[src/rtl/flag_issue_ctrl.sv]
// flag_issue_ctrl
//   Sequences the Z/C/S/O flag register around a multi-cycle ALU. An ALU op
//   is accepted through op_valid/op_ready. The controller then waits ALU_LAT
//   cycles and commits alu_flags into flags_q through a per-opcode write mask.
//   Branch-condition queries (br_req/br_ready) are evaluated against the
//   committed flags. They are interlocked against an op in flight.
//
// Optional feature macro: FLAG_FWD_EN
//   When defined, a query is also accepted in the final WAIT cycle. It is
//   evaluated on the merged (about-to-commit) flag value.
//
// Ports
//   clk        system clock, rising edge
//   r          asynchronous active-low reset
//   op_valid   ALU op issue request
//   op_ready   controller can accept an op this cycle
//   op_cond    ALU operation code, selects the flag write mask
//   alu_flags  ALU flag outputs, bit0=Z bit1=C bit2=S bit3=O
//   br_req     branch condition query
//   br_ready   query can be accepted this cycle
//   br_cond    branch condition select
//   br_valid   one-cycle pulse, br_taken is valid
//   br_taken   registered condition result (holds between queries)
//   flags_q    committed flags, same bit order as alu_flags
//   busy       op in flight
module flag_issue_ctrl #(
  parameter int ALU_LAT = 2
) (
  input  logic       clk,
  input  logic       r,
  input  logic       op_valid,
  output logic       op_ready,
  input  logic [4:0] op_cond,
  input  logic [3:0] alu_flags,
  input  logic       br_req,
  output logic       br_ready,
  input  logic [2:0] br_cond,
  output logic       br_valid,
  output logic       br_taken,
  output logic [3:0] flags_q,
  output logic       busy
);

  localparam logic [0:0] IDLE = 1'b0;
  localparam logic [0:0] WAIT = 1'b1;
  localparam logic [2:0] CNT_LOAD = 3'(ALU_LAT - 1);

  logic [0:0] state_reg;
  logic [2:0] cnt_reg;
  logic [3:0] mask_reg;
  logic [3:0] flags_reg;
  logic       br_valid_reg;
  logic       br_taken_reg;

  logic [3:0] merged_next;
  logic [3:0] eval_flags;
  logic       last_cycle;
  logic       op_fire;
  logic       br_fire;

  // Write mask per opcode, bit order O,S,C,Z (bit3..bit0).
  function automatic logic [3:0] mask_dec(input logic [4:0] c);
    logic [3:0] m;
    m = 4'b0000;
    case (c)
      5'b00000, 5'b00001, 5'b00011, 5'b00100,
      5'b00101, 5'b00110, 5'b01001:            m = 4'b1111;
      5'b01000:                                m = 4'b0111;
      5'b10000:                                m = 4'b0001;
      5'b01010, 5'b01011, 5'b10001, 5'b10100,
      5'b10101, 5'b10110, 5'b10111, 5'b11000,
      5'b11001, 5'b11010, 5'b11011, 5'b11100,
      5'b11101, 5'b11110:                      m = 4'b0101;
      default:                                 m = 4'b0000;
    endcase
    return m;
  endfunction

  function automatic logic cond_eval(input logic [2:0] sel, input logic [3:0] f);
    logic t;
    t = 1'b0;
    case (sel)
      3'b000: t = 1'b1;
      3'b001: t = f[0];
      3'b010: t = ~f[0];
      3'b011: t = f[1];
      3'b100: t = ~f[1];
      3'b101: t = f[2];
      3'b110: t = f[2] ^ f[3];
      3'b111: t = f[3];
      default: t = 1'b0;
    endcase
    return t;
  endfunction

  // Per-bit commit value: masked bits take the ALU flag, others hold.
  generate
    for (genvar gi = 0; gi < 4; gi++) begin : g_merge
      assign merged_next[gi] = mask_reg[gi] ? alu_flags[gi] : flags_reg[gi];
    end
  endgenerate

  assign last_cycle = (state_reg == WAIT) && (cnt_reg == 3'd0);

  // Branch has priority over an op issue in the same IDLE cycle.
  assign op_ready = (state_reg == IDLE) && !br_req;

`ifdef FLAG_FWD_EN
  assign br_ready   = (state_reg == IDLE) || last_cycle;
  assign eval_flags = last_cycle ? merged_next : flags_reg;
`else
  assign br_ready   = (state_reg == IDLE);
  assign eval_flags = flags_reg;
`endif

  assign op_fire = op_valid && op_ready;
  assign br_fire = br_req && br_ready;

  always_ff @(posedge clk or negedge r) begin
    if (!r) begin
      state_reg    <= IDLE;
      cnt_reg      <= 3'd0;
      mask_reg     <= 4'b0000;
      flags_reg    <= 4'b0000;
      br_valid_reg <= 1'b0;
      br_taken_reg <= 1'b0;
    end else begin
      br_valid_reg <= br_fire;
      if (br_fire) begin
        br_taken_reg <= cond_eval(br_cond, eval_flags);
      end

      case (state_reg)
        IDLE: begin
          if (op_fire) begin
            mask_reg  <= mask_dec(op_cond);
            cnt_reg   <= CNT_LOAD;
            state_reg <= WAIT;
          end
        end
        WAIT: begin
          if (cnt_reg != 3'd0) begin
            cnt_reg <= cnt_reg - 3'd1;
          end else begin
            flags_reg <= merged_next;
            state_reg <= IDLE;
          end
        end
        default: state_reg <= IDLE;
      endcase
    end
  end

  assign flags_q  = flags_reg;
  assign br_valid = br_valid_reg;
  assign br_taken = br_taken_reg;
  assign busy     = (state_reg != IDLE);

endmodule

[config.mk]
export PLATFORM = asap7
export DESIGN_NAME = flag_issue_ctrl
export DESIGN_NICKNAME = d
export VERILOG_FILES = /design/src/rtl/flag_issue_ctrl.sv
export SDC_FILE = /design/constraint.sdc
export NUM_CORES = 1
export LEC_CHECK = 0
export BUFFER_PORTS_ARGS = -buffer_cell BUFx2_ASAP7_75t_R
export CAP_MARGIN = 25
export CORE_MARGIN = 1
export CORE_UTILIZATION = 49
export CORNER = TC
export DETAILED_ROUTE_END_ITERATION = 12
export PLACE_DENSITY = 0.75
export SKIP_LAST_GASP = 1
export SYNTH_ARGS = -nofsm -noshare
export SYNTH_HDL_FRONTEND = slang
export SYNTH_SLANG_ARGS = --single-unit
[constraint.sdc]
# times in ps, capacitances in fF
create_clock -name clk -period 250 [get_ports clk]
set_clock_uncertainty 5 [all_clocks]
set_input_delay 0 -clock clk [delete_from_list [all_inputs] [get_ports clk]]
set_output_delay 0 -clock clk [all_outputs]
set_load 10 [all_outputs]
==> results.md, run 1 <==
- CP Launch Point: busy$_DFF_PN0_
- Area delta synth->final: 36.3%
- Final cell count without fillers: 196
- Critical path start-end classification: flop to flop
- Static leakage: 12.3 nW
- Rows: 19
- Synthesized netlist cell count: around 100
- Sequential fraction of the synthesis area: between 30% and 40%
- DRT antenna net count: 0
- Placer Congestion: 0.473
- Final setup vio count: 0
- Max-Slew Margin vs Limit: 75.5%
- GRT overflow: 0
- I/O pins: 25
- Commonest cells after routing, fill and taps aside: BUFx2 (43), INVx1 (16), DFFASRHQNx1 (14), TIEHIx1 (14), AO21x1 (9)
- GRT Util Overall: 6.74%
- Most common library cell in the layout ignoring fill and taps: BUFx2
- VDD IR max: 12.1 mV
- Slew Limit Fails: 0
- Min-Delay Path Class: input pin to flop
- Largest net degree at the start of global routing: 15
- TNS Setup: 0 ps
- Drt pass-1 iters: 4
- Wire length of the first global-routing pass: 456 µm
- Initial DRC Count: 22
- Post-detail-place hpwl: 203 µm
- Post-DR vias/cell: 5.54
- Reg2reg start: busy$_DFF_PN0_
- Final Cycle Share: between 90% and 100%
- Worst R2R Setup Slack: 21 ps
- Worst skew pair latency: approximately 43 ps
- Core ar.: 26.6 µm²
- CTS buffer count: 3
- Status: complete, no violations
- Avg Inst Size Synth: 0.131 µm²
- Per-cell routed wire length: about 1.3 µm
- Worst slew pin tran: 78.4 ps
- Clock Path Buffers: 2
- Die Ht: 7.23 µm
- Pwr/cell area: 19000 nW/µm²
- DIE AREA: 52.2 µm²
- Final Hold Fails: 0
- Die W: 7.23 µm
- CP Max Fanout: 6
- Final Power: 0.346 mW
- #FFs+latches synth: 14
- Drt total wl: around 260 µm
- CTS tree: built
- Min Hold Slack: ~4.1 ps
- Via count: 1085
- H-tree depth: 1
- Fraction of final layout cells sized beyond drive strength 1: between 40% and 50%
- # Post-CTS Setup Buffers: 0
- Yosys cell types: 26
- Dpl cells: between 150 and 200
- Vias in the first global route: 1119
- Critical Path Start Type: flop
- # diodes: 0
- Root Driver: BUFx2
- Core Util, Final: approximately two thirds
- Arrival time at the worst endpoint: 250 ps
- Hold Path Stages: 4
- R2R Path End: mask_reg[2]$_DFFE_PN0P_
- Min cycle time layout: 229 ps
- Reg2Reg Depth: 4
- Port Buffers: 24
- Nets: 175
- Netlist Area Pre-Place: 13.4 µm²
- # DRC: 0
- # clock sinks: 14
- RSZ-0062 raised after global routing: false
- Crit. End Element: flop
- Maximum clock frequency: 4370 MHz
- Min-delay src: op_cond[4]
- Max-cap viol count: 0
- Fill count: 158
- Initial Utilization: approximately half
- CP required: 272 ps
- Hold Path End: mask_reg[3]$_DFFE_PN0P_
- Clock Pin Slew Worst Setup and Hold Paths: 27 ps
- Number of synthesis warnings: 1
==> cell families (layout without fill, tap and decap cells) <==
kind of cell	count (synthesis)	in the layout	synth area share, %
flip-flops	14	14	39.7
other	1	14	0.327
AO/OA/AOI/OAI	28	28	24.3
buffers and inverters	20	63	8.61
AND/OR/NAND/NOR	37	37	24.7
XOR/XNOR	2	2	2.40
==> cell type report <==
cell class	count	area [µm²]	share of cell area [%]
Clock buffer	4	0.394	2.16
Tie cell	14	0.612	3.36
Inverter	17	0.846	4.64
Timing Repair Buffer	42	3.09	16.9
Multi-Input combinational cell	67	6.88	37.7
Tap cell	38	1.11	6.08
Sequential cell	14	5.31	29.1
==> worst max-delay path: stages, from the launching register on <==
cell         delay (ps)
DFFASRHQNx1          92
INVx8                16
OR3x2                44
OR4x1                39
OAI22x1              15
==> stage by stage <==
stage,worst slack (ps),area (µm²)
3_5_place_dp,20.6,16.7
3_3_place_gp,25.1,16.7
5_1_grt,15.2,18.2
2_1_floorplan,-31.3,14.0
6_report,21.3,18.2
4_1_cts,21.5,18.2
==> synthesized netlist by cell type <==
| cell | n | area share (%) |
|---|---|---|
| OR2x2 | 1 | 0.65 |
| DFFASRHQNx1 | 14 | 40 |
| OR4x1 | 1 | 0.76 |
| OA21x2 | 5 | 3.8 |
| NOR2x1 | 6 | 3.9 |
| AO21x1 | 9 | 5.9 |
| AND4x1 | 3 | 2.3 |
| AO31x2 | 2 | 3.5 |
| BUFx6f | 1 | 1.1 |
| AO221x1 | 1 | 1.1 |
| BUFx3 | 1 | 0.65 |
| OR3x2 | 1 | 0.76 |
| OAI22x1 | 2 | 2.2 |
| OR3x1 | 8 | 5.2 |
| OAI21x1 | 5 | 4.4 |
| AO32x1 | 1 | 0.87 |
| OA211x2 | 1 | 0.87 |
| INVx1 | 16 | 5.2 |
| BUFx2 | 1 | 0.54 |
| INVx8 | 1 | 1.1 |
| AND3x1 | 7 | 4.6 |
| XNOR2x2 | 2 | 2.4 |
| NAND2x1 | 5 | 3.3 |
| AOI21x1 | 2 | 1.7 |
| TIEHIx1 | 1 | 0.33 |
| AND2x2 | 5 | 3.3 |
==> worst max path at each step <==
stage | cells after the start | to | slack [ps]
6_report | 4 | mask_reg[2]$_DFFE_PN0P_ | 21
5_1_grt | 4 | mask_reg[2]$_DFFE_PN0P_ | 15
3_5_place_dp | 4 | mask_reg[2]$_DFFE_PN0P_ | 21
4_1_cts | 4 | mask_reg[2]$_DFFE_PN0P_ | 22
3_3_place_gp | 4 | mask_reg[2]$_DFFE_PN0P_ | 25
2_1_floorplan | 5 | mask_reg[2]$_DFFE_PN0P_ | -31
==> metal layers <==
metal  vias to the layer above  wire (µm)  global-route usage [%]  part of all wire [%]
M7                           -          0                       0                     0
M6                           0          0                       0                     0
M5                           0         10                    2.91                   3.9
M4                          12         23                    1.79                   8.9
M3                          58        137                    14.8                    53
M2                         572         88                    13.3                    34
M1                         443          -                       -                     -
==> where the power goes <==
| group | internal (mW) | leakage [nW] | switching [mW] |
|---|---|---|---|
| Sequential | 0.0884 | 2.41 | 0.0221 |
| Combinational | 0.0688 | 9.42 | 0.119 |
| Clock | 0.0257 | 0.443 | 0.0218 |
| Total | 0.183 | 12.3 | 0.163 |
==> what timing repair did <==
action / CTS / global route
hold endpoints to repair: 24 / 0
gates resized for setup: 0 / 0
setup endpoints to repair: 0 / 0
hold buffers: 16 / 0
Power figures use the tool's default switching activity.
==> run 2: changes to the inputs <==
Settings changed: PLACE_DENSITY 0.75 to 0.85.
==> run 2 against run 1 <==
Count of clock-buffer cells in the layout unchanged. Wire length is 3.1% higher. Combinational power barely moved. Worst setup slack worse by 0.52 ps. First-iteration DRC count decreased by 91%. Via count up 1.1%. Register-to-register slack about the same. Core utilization unchanged. Non-clock buffer count did not move. Sequential power about the same. Critical path type is now flop to primary output. Critical endpoint is now op_ready.
==> results.md, run 2 (synthesis gave the netlist of run 1 again) <==
- Status: complete, no violations
- Final Hold Fails: 0 (unchanged)
- Via count: 1097 (+1.1%)
- Drt total wl: 267 µm (+3.1%)
- Min-Delay Path Class: input pin to flop
- Worst R2R Setup Slack: 22 ps (about the same)
- Post-DR vias/cell: 5.60 (+1.1%)
- Per-cell routed wire length: 1.36 µm (+3.1%)
- Core Util, Final: 68.6% (unchanged)
- RSZ-0062 raised after global routing: false
- Root Driver: BUFx2
- Die Ht: 7.23 µm (unchanged)
- Largest net degree at the start of global routing: 15 (unchanged)
- Flop pwr share: 31.9% (about the same)
- Clock Path Buffers: 2 (unchanged)
- Pre-CTS setup slack: 25.0 ps (+4.34 ps)
- Die W: 7.23 µm (unchanged)
- Slew Limit Fails: 0 (unchanged)
- Arrival time at the worst endpoint: 224 ps (-26 ps)
- Core ar.: 26.6 µm² (unchanged)
- CP Max Fanout: 8 (+2)
- R2R Path End: mask_reg[3]$_DFFE_PN0P_
- Final Cycle Share: 91.7% (+0.21 points)
- Port Buffers: 24 (unchanged)
- CTS buffer count: 3 (unchanged)
- Most common library cell in the layout ignoring fill and taps: BUFx2
- Comb pwr share: 54.6% (+0.3 points)
- Reg2reg start: busy$_DFF_PN0_
- TNS Setup: 0 ps (unchanged)
- Dpl cells: 176 (unchanged)
- Maximum clock frequency: 4360 MHz (-0.23%)
- Hold Path End: mask_reg[3]$_DFFE_PN0P_
- H-tree depth: 1 (unchanged)
- Nets: 175 (unchanged)
- Area after DPL: 16.7 µm² (unchanged)
- Min-delay src: op_cond[3]
- GRT Util Overall: 6.78% (+0.045 points)
- Internal Power: 0.183 mW (about the same)
- Min cycle time layout: 229 ps (+0.519 ps)
- Clock power frac: 13.5% (-0.2 points)
- Worst skew pair latency: 42 ps (about the same)
- Max-Slew Margin vs Limit: 78.5% (+3.0 points)
- Net Sw Frac: 47.0% (-0.12 points)
- CTS tree: built
- I/O pins: 25 (unchanged)
- Vias in the first global route: 1127 (+0.71%)
- Critical path start-end classification: flop to primary output
- Cell area after layout: 18.2 µm² (unchanged)
- Commonest cells after routing, fill and taps aside: BUFx2 (43), INVx1 (16), DFFASRHQNx1 (14), TIEHIx1 (14), AO21x1 (9)
- GRT overflow: 0 (unchanged)
- Drt pass-1 iters: 2 (-2)
- Crit. End Element: primary output
- Pwr/cell area: 18900 nW/µm² (-0.25%)
- Critical Path Start Type: flop
- Reg2Reg Depth: 4 (unchanged)
- DIE AREA: 52.2 µm² (unchanged)
- Placer Congestion: 0.498 (+5.3%)
- Worst slew pin tran: 68.8 ps (-9.62 ps)
- Area delta synth->final: 36.3% (unchanged)
- Wire length of the first global-routing pass: 456 µm (unchanged)
- Max-cap viol count: 0 (unchanged)
- DRT antenna net count: 0 (unchanged)
- Initial DRC Count: 2 (-91%)
- # Post-CTS Setup Buffers: 0 (unchanged)
- # diodes: 0 (unchanged)
- Final setup vio count: 0 (unchanged)
- Post-cts sizing count: 0 (unchanged)
- Clock Pin Slew Worst Setup and Hold Paths: 25 ps (-2 ps)
- Rows: 19 (unchanged)
- VDD IR max: 9.21 mV (-24%)
- # clock sinks: 14 (unchanged)
- Post-detail-place hpwl: 211 µm (+4.2%)
- Fraction of final layout cells sized beyond drive strength 1: 40.5% (unchanged)
- Hold buffers post-CTS: 16 (unchanged)
- CP required: 245 ps (-27 ps)
- Initial Utilization: 50.3% (unchanged)
- Static leakage: 12.3 nW (unchanged)
- Hold Path Stages: 4 (unchanged)
- Psw: 0.162 mW (-0.49%)
- # DRC: 0 (unchanged)
- Final cell count without fillers: 196 (unchanged)
- Setup slack after layout: 20.8 ps (-0.519 ps)
==> run 2: routing by layer <==
metal | routed length [µm] | vias up | GRT usage [%]
M1 | - | 443 | -
M2 | 83 | 585 | 12.1
M3 | 147 | 53 | 16.0
M4 | 21 | 16 | 1.79
M5 | 15 | 0 | 2.91
M6 | 0 | 0 | 0
M7 | 0 | - | 0
==> run 2: worst max path at each step <==
stage / start / to / depth (start not counted)
detailed placement: busy$_DFF_PN0_ / mask_reg[3]$_DFFE_PN0P_ / 4
floorplan: busy$_DFF_PN0_ / mask_reg[2]$_DFFE_PN0P_ / 5
global placement: busy$_DFF_PN0_ / mask_reg[3]$_DFFE_PN0P_ / 4
CTS: busy$_DFF_PN0_ / op_ready / 3
finish: busy$_DFF_PN0_ / op_ready / 3
global route: busy$_DFF_PN0_ / op_ready / 3
==> run 2: stage by stage <==
stage	hold WS [ps]	total power, mW
CTS	4.14	0.346
floorplan	-26.2	0.259
global placement	2.75	0.292
detailed placement	2.76	0.296
global route	5.82	0.357
finish	6.68	0.345
==> run 2: power groups by stage <==
stage               Sequential, mW  Combinational [mW]  Clock (mW)
floorplan                    0.115               0.145           0
global placement             0.111               0.182           0
detailed placement           0.112               0.184           0
CTS                          0.110               0.189      0.0470
global route                 0.112               0.196      0.0491
finish                       0.110               0.189      0.0464
==> run 2: area by class of cell <==
cell class | count | area, µm²
fillers | 144 | 8.35
multi-input cells | 67 | 6.88
flip-flops and latches | 14 | 5.31
tie cells | 14 | 0.612
inverters | 17 | 0.846
repair buffers | 42 | 3.09
well taps | 38 | 1.11
clock buffers | 4 | 0.394
==> run 2: critical path, stage by stage, from the launching register on <==
cell and delay (ps):
DFFASRHQNx1 85, BUFx3 38, AND2x2 23, BUFx2 34
==> run 3: changes to the inputs <==
Settings changed: CORE_UTILIZATION 49 to 53, PLACE_DENSITY 0.85 to 0.9.
==> run 3 against run 2 <==
Worst setup slack improved by 4.5 ps. Via count decreased by 1.1%. Clock power increased by 2%. Sequential share of layout area increased by 0.093 points. Largest cell class unchanged. Largest power group unchanged. Highest routed layer unchanged.
==> results.md, run 3 (synthesis gave the netlist of run 1 again) <==
- Status: complete, no violations
- CP Max Fanout: 9 (+1)
- Internal Power: 0.183 mW (about the same)
- CP required: 271 ps (+26 ps)
- Psw: 0.164 mW (+1.0%)
- Max-Slew Margin vs Limit: 77.7% (-0.85 points)
- Worst R2R Setup Slack: 25 ps (+3 ps)
- R2R Path End: mask_reg[2]$_DFFE_PN0P_
- Final Hold Fails: 0 (unchanged)
- Core Util, Final: 75.3% (+6.7 points)
- Critical Path Start Type: flop
- I/O pins: 25 (unchanged)
- Wire length of the first global-routing pass: 466 µm (+2.2%)
- Flop pwr share: 31.0% (-0.9 points)
- Final Cycle Share: 89.9% (-1.8 points)
- Reg2Reg Depth: 5 (+1)
- Slew Limit Fails: 0 (unchanged)
- Maximum clock frequency: 4450 MHz (+2.0%)
- GRT Util Overall: 7.27% (+0.49 points)
- GRT overflow: 0 (unchanged)
- Initial DRC Count: 10 (+8)
- Dpl cells: 174 (-1.1%)
- # DRC: 0 (unchanged)
- Most common library cell in the layout ignoring fill and taps: BUFx2
- FF+latch area: 5.31 µm² (unchanged)
- Worst slew pin tran: 71.5 ps (+2.72 ps)
- Rows: 18 (-1)
- DRT antenna net count: 0 (unchanged)
- Area delta synth->final: 35.8%
- CTS buffer count: 3 (unchanged)
- Drt pass-1 iters: 3 (+1)
- Die Ht: 7.03 µm (-2.8%)
- Min-delay src: op_cond[4]
- Post-detail-place hpwl: 199 µm (-6.1%)
- Comb pwr share: 55.3% (+0.7 points)
- Multi-input logic area: 6.88 µm² (unchanged)
- Hold Path Stages: 4 (unchanged)
- Clock power frac: 13.7% (+0.2 points)
- Pwr/cell area: 19100 nW/µm² (+0.75%)
- Worst skew pair latency: 43 ps (about the same)
- Hold Path End: mask_reg[3]$_DFFE_PN0P_
- Max-cap viol count: 0 (unchanged)
- Static leakage: 12.3 nW (unchanged)
- Final Power: 0.346 mW (+0.43%)
- Clock Pin Slew Worst Setup and Hold Paths: 26 ps (about the same)
- Crit path cell chain: BUFx3 -> INVx8 -> OR3x2 -> OR4x1 -> OAI22x1
- Nets: 175 (unchanged)
- Arrival time at the worst endpoint: 246 ps (+22 ps)
- Die W: 7.03 µm (-2.8%)
- DIE AREA: 49.4 µm² (-5.5%)
- Fraction of final layout cells sized beyond drive strength 1: 40.5% (unchanged)
- # clock sinks: 14 (unchanged)
- Vias in the first global route: 1100 (-2.4%)
- Routed M2 length: 89 µm (+7.2%)
- Reg2reg start: busy$_DFF_PN0_
- Placer Congestion: 0.468 (-5.9%)
- Core ar.: 24.1 µm² (-9.2%)
- Worst path top cell family by delay: simple AND/OR/NAND/NOR gates
- TNS Setup: 0 ps (unchanged)
- Final cell count without fillers: 194 (-1.0%)
- Per-cell routed wire length: 1.37 µm (+0.27%)
- Routed wl M4: 19 µm (-9.5%)
- Min-Delay Path Class: input pin to flop
- # diodes: 0 (unchanged)
- WP buf/inv: 2 (unchanged)
- Final setup vio count: 0 (unchanged)
- Commonest cells after routing, fill and taps aside: BUFx2 (43), INVx1 (16), DFFASRHQNx1 (14), TIEHIx1 (14), AO21x1 (9)
- Largest net degree at the start of global routing: 15 (unchanged)
- Crit. End Element: flop
- DR top layer: M5
- Net Sw Frac: 47.3% (+0.27 points)
- Slowest stage delay, CP: 59 ps (-26 ps)
- Via count: 1085 (-1.1%)
- Initial Utilization: 55.4% (+5.1 points)
- CTS tree: built
- Clock Path Buffers: 2 (unchanged)
- RSZ-0062 raised after global routing: false
- M3 wire length: 142 µm (-3.4%)
- VDD IR max: 10.2 mV (+11%)
- Post-DR vias/cell: 5.59 (about the same)
- Fill count: 112 (-22%)
- Drt total wl: 265 µm (-0.75%)
- CP max stage cell: DFFASRHQNx1
- H-tree depth: 1 (unchanged)
- Root Driver: BUFx2
- Critical path start-end classification: flop to flop
- Port Buffers: 24 (unchanged)
- Min cycle time layout: 225 ps (-4.55 ps)
==> run 3: cell counts in the layout (fill, tap and decap cells not counted) <==
No cell type changed its count.
==> run 3: final cells by class <==
| class | instances | share of cell area, % |
|---|---|---|
| Sequential cell | 14 | 29.2 |
| Multi-Input combinational cell | 67 | 37.9 |
| Tie cell | 14 | 3.37 |
| Tap cell | 36 | 5.77 |
| Inverter | 17 | 4.65 |
| Clock buffer | 4 | 2.17 |
| Timing Repair Buffer | 42 | 17.0 |
==> run 3: through the flow <==
stage,setup WS [ps],hold WS [ps],area (µm²)
detailed placement,26.5,2.89,16.6
finish,25.3,2.53,18.2
global route,18.7,2.93,18.2
CTS,28.0,3.16,18.2
global placement,32.6,2.68,16.6
floorplan,-31.3,-26.2,14.0
==> run 3: repair_timing <==
item	4_1_cts	5_1_grt
gates resized for setup	0	0
endpoints found under the hold margin	23	0
setup buffers	0	0
hold buffers	16	0
==> run 3: how the worst max path moves through the flow <==
stage | from | endpoint | slack [ps] | cells after the start
finish | busy$_DFF_PN0_ | mask_reg[2]$_DFFE_PN0P_ | 25 | 5
detailed placement | busy$_DFF_PN0_ | mask_reg[2]$_DFFE_PN0P_ | 27 | 5
CTS | busy$_DFF_PN0_ | mask_reg[2]$_DFFE_PN0P_ | 28 | 5
floorplan | busy$_DFF_PN0_ | mask_reg[2]$_DFFE_PN0P_ | -31 | 5
global route | busy$_DFF_PN0_ | mask_reg[2]$_DFFE_PN0P_ | 19 | 5
global placement | busy$_DFF_PN0_ | mask_reg[2]$_DFFE_PN0P_ | 33 | 5
==> run 3: worst register-to-register path, stage by stage (launching register included) <==
cell and delay, ps:
DFFASRHQNx1 59, BUFx3 33, INVx8 12, OR3x2 43, OR4x1 40, OAI22x1 15
==> run 3: power groups by stage <==
stage	sequential, mW	combinational [mW]	clock [mW]
3_3_place_gp	0.108	0.184	0
3_5_place_dp	0.109	0.186	0
4_1_cts	0.107	0.191	0.0472
6_report	0.107	0.192	0.0475
2_1_floorplan	0.115	0.145	0
5_1_grt	0.109	0.199	0.0504
==> run 3: routing by layer <==
| metal | up-vias | GRT usage [%] |
|---|---|---|
| M7 | - | 0 |
| M3 | 64 | 16.3 |
| M2 | 563 | 14.0 |
| M1 | 443 | - |
| M4 | 15 | 1.43 |
| M6 | 0 | 0 |
| M5 | 0 | 3.62 |
